$ cat config.mk
export PLATFORM = ihp-sg13g2
export DESIGN_NAME = switchbox_config_loader
export DESIGN_NICKNAME = d
export VERILOG_FILES = /design/src/rtl/kfpga_config_pkg.sv /design/src/rtl/switchbox_config_loader.sv
export SDC_FILE = /design/constraint.sdc
export NUM_CORES = 1
export LEC_CHECK = 0
export BUFFER_PORTS_ARGS = -buffer_cell sg13g2_buf_1
export CORE_ASPECT_RATIO = 0.7
export CORE_MARGIN = 24
export CORE_UTILIZATION = 55
export CTS_CLUSTER_DIAMETER = 200
export DETAILED_ROUTE_END_ITERATION = 10
export GPL_TIMING_DRIVEN = 0
export HOLD_SLACK_MARGIN = 0.1
export PLACE_DENSITY = 0.85
export SYNTH_ARGS = -nofsm -noshare
export SYNTH_HDL_FRONTEND = slang
export SYNTH_SLANG_ARGS = --single-unit
$ cat constraint.sdc
create_clock -name clock -period 21.4 [get_ports clock]
set_input_delay 4.28 -clock clock [delete_from_list [all_inputs] [get_ports clock]]
set_output_delay 4.28 -clock clock [all_outputs]
set_load 0.02 [all_outputs]
$ cat src/rtl/kfpga_config_pkg.sv
// Shared configuration types and constants for kFPGA tile loaders.
package kfpga_config_pkg;

    // SwitchBox image geometry: 64 muxes, each with a 6-bit select.
    localparam int SB_N_MUX         = 64;
    localparam int SB_MUX_SEL_WIDTH = 6;
    localparam int SB_CONFIG_WIDTH  = SB_N_MUX * SB_MUX_SEL_WIDTH;  // 384

    // Default width of one word on the configuration stream.
    localparam int SB_WORD_WIDTH    = 32;

    // Loader FSM states.
    typedef enum logic [1:0] {
        IDLE   = 2'd0,
        LOAD   = 2'd1,
        COMMIT = 2'd2
    } load_state_t;

endpackage

$ cat src/rtl/switchbox_config_loader.sv
// Streams a SwitchBox configuration image in words into a shadow register and
// commits the complete image to config_out in one cycle, so the SwitchBox
// never observes a partially written configuration.
module switchbox_config_loader
    import kfpga_config_pkg::*;
#(
    parameter int CONFIG_WIDTH = SB_CONFIG_WIDTH,
    parameter int WORD_WIDTH   = SB_WORD_WIDTH
) (
    input  logic                    clock,
    input  logic                    reset,
    input  logic                    start,
    input  logic                    abort,
    input  logic [WORD_WIDTH-1:0]   word_in,
    input  logic                    word_valid,
    output logic                    word_ready,
    output logic [CONFIG_WIDTH-1:0] config_out,
    output logic                    config_valid,
    output logic                    busy,
    output logic                    done,
    output logic                    error
);

    // Words per image is derived from the widths and never overridden.
    localparam int N_WORDS  = (CONFIG_WIDTH + WORD_WIDTH - 1) / WORD_WIDTH;
    localparam int CNT_W    = (N_WORDS > 1) ? $clog2(N_WORDS) : 1;
    localparam int SHADOW_W = N_WORDS * WORD_WIDTH;

    load_state_t       state;
    load_state_t       state_next;
    logic [CNT_W-1:0]  word_cnt;
    logic [SHADOW_W-1:0] shadow;

    logic load_start;  // accepted start request in IDLE
    logic xfer;        // word handshake that is not overridden by abort
    logic last_word;   // counter points at the final word of the image

    assign load_start = (state == IDLE) && start && !abort;
    assign xfer       = (state == LOAD) && word_valid && !abort;
    assign last_word  = (word_cnt == CNT_W'(N_WORDS - 1));

    // word_ready is decoded from state so it drops the moment COMMIT is entered.
    assign word_ready = (state == LOAD);
    assign busy       = (state != IDLE);

    // State register.
    always_ff @(posedge clock or posedge reset) begin
        // NOTE: sequential state uses non-blocking assignments so every
        // register samples the pre-edge values of its neighbours.
        if (reset) state <= IDLE;
        else       state <= state_next;
    end

    // Next-state decode; abort wins over a simultaneous word transfer.
    always_comb begin
        // NOTE: default first, so no path through the case leaves
        // state_next unassigned and infers a latch.
        state_next = state;
        case (state)
            IDLE:    if (load_start) state_next = LOAD;
            LOAD: begin
                if (abort)                  state_next = IDLE;
                else if (xfer && last_word) state_next = COMMIT;
            end
            COMMIT:  state_next = IDLE;
            default: state_next = IDLE;
        endcase
    end

    // Word counter: cleared by an accepted start, holds on the last word.
    always_ff @(posedge clock or posedge reset) begin
        if (reset)                  word_cnt <= '0;
        else if (load_start)        word_cnt <= '0;
        else if (xfer && !last_word) word_cnt <= word_cnt + 1'b1;
    end

    // Shadow register: each transfer fills the slot selected by the counter.
    always_ff @(posedge clock or posedge reset) begin
        // NOTE: the shadow is a wide register, not a RAM, so it takes the
        // async reset like any other flop and cannot leak a stale image.
        if (reset) begin
            shadow <= '0;
        end else if (xfer) begin
            for (int k = 0; k < N_WORDS; k++) begin
                if (word_cnt == CNT_W'(k)) shadow[k*WORD_WIDTH +: WORD_WIDTH] <= word_in;
            end
        end
    end

    // Sticky abort flag, set by abort during LOAD, cleared by the next start.
    always_ff @(posedge clock or posedge reset) begin
        if (reset)                           error <= 1'b0;
        else if (load_start)                 error <= 1'b0;
        else if ((state == LOAD) && abort)   error <= 1'b1;
    end

    // Atomic commit at the edge leaving COMMIT; done is a one-cycle pulse.
    always_ff @(posedge clock or posedge reset) begin
        if (reset) begin
            config_out   <= '0;
            config_valid <= 1'b0;
            done         <= 1'b0;
        end else begin
            done <= (state == COMMIT);
            if (state == COMMIT) begin
                config_out   <= shadow[CONFIG_WIDTH-1:0];
                config_valid <= 1'b1;
            end
        end
    end

endmodule
==> results of run 1 <==
==> synthesized netlist by cell type <==
| cell type | count |
|---|---|
| dfrbpq_1 | 777 |
| mux2_1 | 770 |
| buf_4 | 43 |
| buf_1 | 34 |
| buf_2 | 22 |
| buf_8 | 19 |
| buf_16 | 18 |
| nand4_1 | 9 |
| inv_1 | 7 |
| a21oi_1 | 5 |
| nand2b_1 | 5 |
| nor2b_1 | 5 |
| nor2_1 | 3 |
| nor2b_2 | 3 |
| nor4_2 | 3 |
| and4_1 | 2 |
| nand2_1 | 2 |
| nand2b_2 | 2 |
| o21ai_1 | 2 |
| a21o_1 | 1 |
| a22oi_1 | 1 |
| and2_1 | 1 |
| nand2_2 | 1 |
| nand3_1 | 1 |
| nand3b_1 | 1 |
| nor3_1 | 1 |
| nor4_1 | 1 |
| or2_1 | 1 |
==> how the worst max path moves through the flow <==
| stage | endpoint | slack [ns] | start | depth (start not counted) |
|---|---|---|---|---|
| floorplan | config_out[0]$_DFFE_PP0P_ | 3.89 | reset | 1 |
| global placement | config_out[341]$_DFFE_PP0P_ | -0.07 | reset | 2 |
| detailed placement | done$_DFF_PP0_ | 15.37 | reset | 8 |
| CTS | config_out[96]$_DFFE_PP0P_ | 15.73 | reset | 8 |
| global route | config_out[68]$_DFFE_PP0P_ | 15.63 | reset | 8 |
| finish | config_out[96]$_DFFE_PP0P_ | 15.70 | reset | 8 |
==> placed cells by master (no fill, tap or decap), drive strengths merged <==
cell	instances
nor4	4
nand2	3
buf	931
a21oi	5
and4	2
nand3	1
nand2b	7
mux2	770
nor3	1
nor2b	8
inv	8
a22oi	1
nor2	3
nand3b	1
and2	1
nand4	9
o21ai	2
or2	1
a21o	1
dfrbpq	777
==> area by class of cell <==
class                   count  area [sq um]  area share (%)
flip-flops and latches    777         38060           57.95
repair buffers            665          4826           7.348
clock buffers             130          5897           8.978
multi-input cells         820         14520           22.10
inverters                   7         38.10         0.05801
clock inverters             1         5.443        0.008287
plain buffers             136          2335           3.555
==> flip-flops by register name (all words and copies together), names as in the netlist <==
register      cells
state             2
word_cnt          4
config_valid      1
error             1
done              1
shadow          384
config_out      384
==> metal layers <==
metal	track usage, %	vias up	wire (um)
Metal4	0.2642	5	2808
Metal3	19.26	352	55570
Metal1	-	8378	-
Metal5	0	-	37
Metal2	29.86	8767	67900
==> kinds of logic after synthesis <==
group	synth area share, %
simple gates	0.8320
buf+inv	4.319
flops	69.27
mux	25.42
compound gates	0.1584
==> stage by stage <==
step	setup slack, ns	area (sq um)	total power [mW]	hold WS (ns)
2_1_floorplan	3.892	54950	2.301	0.2986
3_3_place_gp	-0.07492	58030	2.352	0.2741
3_5_place_dp	15.37	59780	2.265	0.2798
4_1_cts	15.73	65680	3.567	0.2830
5_1_grt	15.63	65680	3.634	0.2898
6_report	15.70	65680	3.574	0.2843
==> power by group through the flow <==
| stage | combinational (mW) | sequential [mW] | clock [mW] |
|---|---|---|---|
| after floorplan | 0.0759 | 2.23 | 0 |
| after global placement | 0.0931 | 2.26 | 0 |
| after detailed placement | 0.109 | 2.16 | 0 |
| after CTS | 0.110 | 2.14 | 1.31 |
| after global routing | 0.120 | 2.15 | 1.37 |
| final | 0.111 | 2.14 | 1.32 |
==> worst max-delay path: stages <==
cell and delay [ns]:
buf_1 0.06, inv_1 0.17, buf_1 0.28, buf_1 0.19, buf_1 0.16, buf_1 0.18
buf_1 0.26, buf_1 0.28
==> run summary, run 1 <==
crit path capture type: asynchronous set/reset pin
Crit Path Max Fanout: 8
Well-Tap Cells: 0
crit path DAT: 5.86 ns
clk_skew: 0.01472 ns
Synth Area per Inst: 31.58 sq um
chip height: 312.5 um
core area: 98530 sq um
postcts setup bufs: 0
max_slew headroom: 81.23%
syn nets: 1777
Yosys top cell by area: dfrbpq_1
hold_sp: config_valid$_DFFE_PP0P_
DRT Pass-1 Iters: 5
CP Launch Type: input pin
Die W: 425.8 um
max-fanout violation count: 1
Hold Path Sink: config_valid$_DFFE_PP0P_
GRT Util Overall: 12.08%
Post-Layout Cell Count: 2536
num rows: 69
post-synth top area share: 69.27%
Max-cap violations: 0
first-pass GRT wire length: 178900 um
Layout Area Growth over Synthesis: 19.52%
fin crit share: 26.65%
synthesized area: 54950 sq um
DP Cell Count: 2405
flops & latches, synth: 777
Reg clk slew, reported paths: 0.02 ns
TritonCTS clock tree: done
library cells used by synthesis: 28
Layout Nets: 2559
Max Clk Rate: 175.4 MHz
CP Class: input pin to asynchronous set/reset pin
drt total wl: 126300 um
I/O pin count: 426
Synth Instances: 1740
initial antenna violation count: 1
DRC violations left: 0
Antenna Cells: 0
unrepaired setup endpoints after global routing: no
Sw Share: 14.83%
CTS Buffer Depth: 3
reg2reg start: state[0]$_DFFE_PP0P_
Final min period: 5.702 ns
Switch Pwr: 0.5300 mW
ANT nets after route: 0
Synth warnings: 1
failing checks: fanout limit
P_int: 3.041 mW
hold buffers post-CTS: 0
PwrDens: 54.41 nW/um^2
wire per inst: 49.81 um
Leak: 2675 nW
endpoints failing setup: 0
Comb power frac: 3.1%
Final Max Tran Viols: 0
Synth area leaders: dfrbpq_1 69%, mux2_1 25%, buf_16 1.5%, buf_4 1.1%, buf_8 0.82%
CTS sink cnt: 777
detailed-route via count: 17.50k
Critical Path RT: 21.56 ns
Hold Path Stages: 1
Post-Route Utilization: 66.66%
Sequential Power Share: 60.0%
largest net degree at the start of global routing: 17
Vias/cell: 6.901
Root Buffer: buf_16
GRT overflow: 0
Worst-Margin Slew: 0.4706 ns
Peak supply drop: 0.7757 mV
H-tree depth: 4
Detailed Place HPWL: 98130 um
Buffers on Ports: 424
share of post-route cells with drive strength above 1: 9.503%
sequential fraction of the synthesis area: 69.27%
worst skew pair latency: 0.35 ns
clock share of power: 36.9%
reg2reg path depth: 10
number of CTS-inserted buffers: 115
worst-case register-to-register setup slack: 19.48 ns
fillcell total: 3803
Initial Util: 55.77%
Fin Setup TNS: 0 ns
Final Wtd Congestion: 0.5271
vias in the first global route: 19.10k
post-cts sizing count: 0
Reg-to-Reg End: config_out[336]$_DFFE_PP0P_
Hold/Removal Path Class: flip-flop to flip-flop
outcome: complete, but fails checks
DR iter-0 viols: 1064
die area: 133000 sq um
Final Hold Fails: 0
(Power assumes the default switching activity.)
==> run 2, diff against run 1 <==
--- a/config.mk
+++ b/config.mk
@@ -5,15 +5,16 @@
 export SDC_FILE = /design/constraint.sdc
 export NUM_CORES = 1
 export LEC_CHECK = 0
+export ABC_AREA = 1
 export BUFFER_PORTS_ARGS = -buffer_cell sg13g2_buf_1
 export CORE_ASPECT_RATIO = 0.7
 export CORE_MARGIN = 24
-export CORE_UTILIZATION = 55
+export CORE_UTILIZATION = 51
 export CTS_CLUSTER_DIAMETER = 200
 export DETAILED_ROUTE_END_ITERATION = 10
 export GPL_TIMING_DRIVEN = 0
 export HOLD_SLACK_MARGIN = 0.1
-export PLACE_DENSITY = 0.85
+export PLACE_DENSITY = 0.82
 export SYNTH_ARGS = -nofsm -noshare
 export SYNTH_HDL_FRONTEND = slang
 export SYNTH_SLANG_ARGS = --single-unit
==> constraint.sdc (replaced) <==
create_clock -name clock -period 5.06 [get_ports clock]
set_input_delay 1.012 -clock clock [delete_from_list [all_inputs] [get_ports clock]]
set_output_delay 1.012 -clock clock [all_outputs]
set_load 0.02 [all_outputs]
==> run 2 against run 1 <==
  * The flow still finishes with violations (fanout limit)
  * Hold slack gained 0.0022 ns
  * Combinational power grew to 5.7 times the previous value
  * Cell count grew 28%
  * Worst setup slack lost 13 ns
  * Synthesized cell count grew 40%
  * Count of clock-buffer cells in the layout is the same
  * Register-to-register slack lost 17 ns
  * Sequential power grew to 4.2 times the previous value
  * Clock skew shrank 0.0065 ns
  * First-iteration DRC count grew 11%
  * Critical path depth grew 3
  * Critical path type is now input pin to flip-flop
==> run summary, run 2 <==
CTS sink cnt: 777
initial antenna violation count: 0
max_slew headroom: 70.23%
post-route cell area: 68310 sq um
Switch Pwr: 2.444 mW
Synth area leaders: dfrbpq_1 66%, mux2_1 12%, nand2_1 5.1%, nand2_2 4.0%, nand3_1 3.6%
Sw Share: 15.97%
top_reg_cell synth: dfrbpq_1
die area: 147900 sq um
Layout Nets: 3266
post-synthesis compound-gate area fraction: 2.624%
Fin Setup TNS: 0 ns
Synth Area per Inst: 23.58 sq um
Final Max Tran Viols: 0
share of post-route cells with drive strength above 1: 16.74%
max-fanout violation count: 1
CTS Buffer Depth: 3
failing checks: fanout limit
Crit Path Max Fanout: 8
Vias/cell: 6.638
Reg clk slew, reported paths: 0.03 ns
sequential fraction of the synthesis area: 66.17%
first-pass GRT wire length: 200100 um
DRC violations left: 0
post-synthesis xor/xnor area fraction: 0%
Leak: 3202 nW
Worst Path Buf+Inv: 6
Largest regs: config_out: 384 flops, shadow: 384 flops, word_cnt: 4 flops
Multi-input gate area: 16060 sq um
drt total wl: 140000 um
Synth warnings: 1
Register Area: 38060 sq um
Comb power frac: 4.2%
GRT Util Overall: 11.99%
fillcell total: 5069
clock share of power: 36.5%
detailed-route via count: 21.53k
Simple-Gate Fraction of Synth Area: 13.19%
H-tree depth: 4
num rows: 73
Worst-Margin Slew: 0.7464 ns
Die W: 449.4 um
TritonCTS clock tree: done
largest net degree at the start of global routing: 17
final worst slack: 2.367 ns
worst slack, placed: 2.028 ns
flops & latches, synth: 777
Well-Tap Cells: 0
crit path DAT: 2.91 ns
Layout Area Growth over Synthesis: 18.75%
Post-synth top cells: 777 x dfrbpq_1, 406 x nand2_1, 384 x mux2_1, 229 x nand3_1, 213 x nand2_2
Synth Instances: 2440
Root Buffer: buf_16
I/O pin count: 426
Final Wtd Congestion: 0.5486
DR iter-0 viols: 1180
endpoints failing setup: 0
syn nets: 2477
Buffers on Ports: 392
chip height: 329.0 um
delay-heaviest family, CP: buffers and inverters
postcts setup bufs: 0
Sequential Power Share: 59.4%
number of CTS-inserted buffers: 115
Post-Route Utilization: 61.69%
core area: 110700 sq um
Antenna Cells: 0
unrepaired setup endpoints after global routing: no
Yosys top cell by area: dfrbpq_1
library cells used by synthesis: 24
mux cell area share after synthesis: 12.11%
Peak supply drop: 6.007 mV
CP Launch Type: input pin
main combinational cell family by area after synthesis: simple AND/OR/NAND/NOR gates
most common cell after layout, fill and taps aside: dfrbpq_1
post-cts sizing count: 0
critical path's slowest cell: buf_1
Final Hold Fails: 0
Max Clk Rate: 371.3 MHz
PwrDens: 224.0 nW/um^2
commonest cells after routing, fill and taps aside: 777 x dfrbpq_1, 679 x buf_1, 406 x nand2_1
Final min period: 2.693 ns
hold buffers post-CTS: 0
fin crit share: 53.22%
worst skew pair latency: 0.34 ns
Initial Util: 51.95%
Final Total Pwr: 15.30 mW
outcome: complete, but fails checks
post-synth top area share: 66.17%
Hold/Removal Path Class: flip-flop to flip-flop
synthesized area: 57520 sq um
Critical Path RT: 5.28 ns
CP Class: input pin to flip-flop
DRT Pass-1 Iters: 5
cell with the most instances after synthesis: dfrbpq_1
clk_skew: 0.008263 ns
crit path capture type: flip-flop
GRT overflow: 0
P_int: 12.86 mW
Max-cap violations: 0
ANT nets after route: 0
Detailed Place HPWL: 111200 um
cells along the critical path: buf_8, nor3_2, nand3_1, nor2b_2, buf_8, buf_16, buf_1, buf_16, buf_1, nand3_1, nand2_1
vias in the first global route: 22.72k
Placed Instance Area: 62410 sq um
wire per inst: 43.18 um
slowest stage delay, CP: 0.56 ns
==> run 2: layout make-up <==
class                   instances  share of cell area, %
plain buffers                 198                  4.616
clock buffers                 130                  8.633
clock inverters                 1               0.007969
inverters                      43                 0.3612
multi-input cells            1422                  23.52
flip-flops and latches        777                  55.72
repair buffers                672                  7.140
==> run 2: power groups by stage <==
stage / registers (mW) / logic [mW] / clock network [mW]
2_1_floorplan: 9.16 / 0.413 / 0
3_3_place_gp: 9.23 / 0.531 / 0
3_5_place_dp: 9.14 / 0.625 / 0
4_1_cts: 9.08 / 0.633 / 5.58
5_1_grt: 9.10 / 0.704 / 5.79
6_report: 9.08 / 0.636 / 5.58
==> run 2: path summary, 6_finish.rpt <==
path	from	to	slack, ns	depth (start not counted)
setup / recovery	abort	shadow[76]$_DFFE_PP0P_	2.37	11
hold reg to reg	shadow[191]$_DFFE_PP0P_	shadow[191]$_DFFE_PP0P_	0.29	2
max in group asynchronous	reset	shadow[89]$_DFFE_PP0P_	2.73	8
min in group asynchronous	reset	shadow[211]$_DFFE_PP0P_	1.27	4
setup reg to reg	state[0]$_DFFE_PP0P_	shadow[76]$_DFFE_PP0P_	2.86	11
hold / removal	shadow[191]$_DFFE_PP0P_	shadow[191]$_DFFE_PP0P_	0.29	2
==> run 2: stage by stage <==
stage,std cells,hold slack (ns)
finish,3243,0.2865
global route,3243,0.2968
CTS,3243,0.2838
detailed placement,3112,0.2772
global placement,2832,0.2718
floorplan,2440,0.2654
==> run 2: cell families (layout without fill, tap and decap cells) <==
kind of cell           count (synthesis)  after routing
AO/OA/AOI/OAI                        166            166
buffers and inverters                241           1044
flip-flops                           777            777
multiplexers                         384            384
AND/OR/NAND/NOR                      872            872
==> run 2: metal layers <==
| metal | vias up | GRT usage, % | wire (um) |
|---|---|---|---|
| Metal1 | 10390 | - | - |
| Metal2 | 10600 | 28.22 | 70960 |
| Metal3 | 519 | 20.21 | 64900 |
| Metal4 | 17 | 0.3126 | 4012 |
| Metal5 | - | 0 | 162 |
==> run 2: worst reg2reg max path: stages (launching register included) <==
cell	delay, ns
dfrbpq_1	0.20
inv_1	0.07
nor3_2	0.12
nand3_1	0.20
nor2b_2	0.11
buf_8	0.11
buf_16	0.07
buf_1	0.56
buf_16	0.23
buf_1	0.20
nand3_1	0.15
nand2_1	0.07
==> run 3, diff against run 2 <==
--- a/config.mk
+++ b/config.mk
@@ -9,12 +9,12 @@
 export BUFFER_PORTS_ARGS = -buffer_cell sg13g2_buf_1
 export CORE_ASPECT_RATIO = 0.7
 export CORE_MARGIN = 24
-export CORE_UTILIZATION = 51
+export CORE_UTILIZATION = 55
 export CTS_CLUSTER_DIAMETER = 200
 export DETAILED_ROUTE_END_ITERATION = 10
 export GPL_TIMING_DRIVEN = 0
 export HOLD_SLACK_MARGIN = 0.1
-export PLACE_DENSITY = 0.82
+export PLACE_DENSITY = 0.84
 export SYNTH_ARGS = -nofsm -noshare
 export SYNTH_HDL_FRONTEND = slang
 export SYNTH_SLANG_ARGS = --single-unit
==> constraint.sdc (replaced) <==
create_clock -name clock -period 2.7 [get_ports clock]
set_input_delay 0.54 -clock clock [delete_from_list [all_inputs] [get_ports clock]]
set_output_delay 0.54 -clock clock [all_outputs]
set_load 0.02 [all_outputs]
==> run 3 against run 2 <==
  * The flow still finishes with violations (fanout limit)
  * Non-clock buffer count down 4
  * Largest power group unchanged
  * Routed wire length fell by 1.1%
  * Clock skew is 0.0012 ns higher
  * Cell count fell by 0.12%
  * Worst setup slack got worse by 1.9 ns
  * Critical endpoint is now shadow[37]$_DFFE_PP0P_
  * Largest cell class unchanged
==> run summary, run 3 (synthesis results as in run 2) <==
Multi-input gate area: 16060 sq um
postcts setup bufs: 0
Vias/cell: 6.730
DR iter-0 viols: 1273
Worst-Margin Slew: 0.7668 ns
endpoints failing setup: 0
Metal4 wire length: 4241 um
Reg clk slew, reported paths: 0.02 ns
Crit Path Max Fanout: 8
ANT nets after route: 0
Layout Nets: 3262
share of post-route cells with drive strength above 1: 16.76%
max_slew headroom: 69.42%
num rows: 70
Critical Path RT: 2.92 ns
max-fanout violation count: 1
post-cts sizing count: 0
Register Area: 38060 sq um
Metal3 Wirelength: 63150 um
clk_skew: 0.009512 ns
vias in the first global route: 22.82k
Metal2 Wirelength: 71070 um
CTS Buffer Depth: 3
commonest cells after routing, fill and taps aside: 777 x dfrbpq_1, 675 x buf_1, 406 x nand2_1
unrepaired setup endpoints after global routing: no
failing checks: fanout limit
Hold Slack: 0.2855 ns
outcome: complete, but fails checks
DP Cell Count: 3108
CTS sink cnt: 777
Final Max Tran Viols: 0
fillcell total: 4276
fin crit share: 84.40%
Final Wtd Congestion: 0.5432
GRT Util Overall: 12.62%
GRT overflow: 0
worst skew pair latency: 0.35 ns
detailed-route via count: 21.80k
Hold/Removal Path Class: flip-flop to flip-flop
chip height: 318.6 um
initial antenna violation count: 0
PwrDens: 419.8 nW/um^2
crit path DAT: 2.50 ns
Max Clk Rate: 438.8 MHz
Initial Util: 56.26%
largest net degree at the start of global routing: 17
crit path capture type: flip-flop
Largest regs: config_out: 384 flops, shadow: 384 flops, word_cnt: 4 flops
reg2reg start: state[0]$_DFFE_PP0P_
Layout Area Growth over Synthesis: 18.71%
TritonCTS clock tree: done
DRT Pass-1 Iters: 5
Hold Path Stages: 2
Root Buffer: buf_16
Peak supply drop: 10.05 mV
hold_sp: shadow[122]$_DFFE_PP0P_
H-tree depth: 4
Well-Tap Cells: 0
wire per inst: 42.78 um
drt total wl: 138500 um
CP Class: input pin to flip-flop
worst-case register-to-register setup slack: 0.45 ns
Final Hold Fails: 0
Detailed Place HPWL: 109000 um
reg2reg path depth: 11
core area: 102200 sq um
first-pass GRT wire length: 198700 um
hold buffers post-CTS: 0
CP Launch Type: input pin
Hold Path Sink: shadow[122]$_DFFE_PP0P_
number of CTS-inserted buffers: 115
Antenna Cells: 0
Die W: 434.5 um
Max-cap violations: 0
Leak: 2698 nW
Final min period: 2.279 ns
die area: 138400 sq um
I/O pin count: 426
Reg-to-Reg End: shadow[37]$_DFFE_PP0P_
DRC violations left: 0
most common cell after layout, fill and taps aside: dfrbpq_1
Buffers on Ports: 392
Post-Layout Cell Count: 3239
==> run 3: final cells by class <==
cell class	count	share of cell area, %
Buffer	198	4.618
Clock buffer	130	8.635
Clock inverter	1	0.007971
Inverter	43	0.3720
Multi-Input combinational cell	1422	23.53
Sequential cell	777	55.74
Timing Repair Buffer	668	7.100
==> run 3: report_power, final <==
group | switching (mW) | internal, mW | total, mW
sequential | 0.355 | 16.7 | 17.0
clock | 3.48 | 6.98 | 10.5
combinational | 0.730 | 0.451 | 1.18
==> run 3: per-layer routing <==
metal   vias to the layer above  global-route usage, %  part of all wire [%]
Metal5                        -                      0                 0.069
Metal4                       13                 0.4108                   3.1
Metal3                      582                  20.86                    46
Metal2                    10830                  30.08                    51
Metal1                    10380                      -                     -
==> run 3: worst max-delay path, stage by stage <==
cell     delay [ns]
buf_8          0.07
nor3_2         0.12
nand3_1        0.23
nor2b_2        0.10
buf_8          0.10
buf_16         0.07
buf_1          0.58
buf_16         0.22
buf_1          0.24
nand3_1        0.14
nand2_1        0.06
==> run 3: through the flow <==
stage	TNS, ns	cell area (sq um)	total power [mW]	util, %	worst slack (ns)
detailed placement	0	62380	18.29	61.02	0.08283
CTS	0	68290	28.62	66.79	0.4301
floorplan	0	57540	17.86	-	0.2710
finish	0	68290	28.66	66.79	0.4212
global placement	-337.44	60380	18.18	59.06	-0.9489
global route	0	68290	29.19	66.79	0.2900
==> run 3: how the worst max path moves through the flow <==
stage / startpoint / end / depth (start not counted)
after floorplan: reset / config_out[0]$_DFFE_PP0P_ / 1
after global placement: reset / config_out[86]$_DFFE_PP0P_ / 2
after detailed placement: abort / shadow[37]$_DFFE_PP0P_ / 11
after CTS: state[0]$_DFFE_PP0P_ / shadow[37]$_DFFE_PP0P_ / 11
after global routing: state[0]$_DFFE_PP0P_ / shadow[35]$_DFFE_PP0P_ / 11
final: abort / shadow[37]$_DFFE_PP0P_ / 11
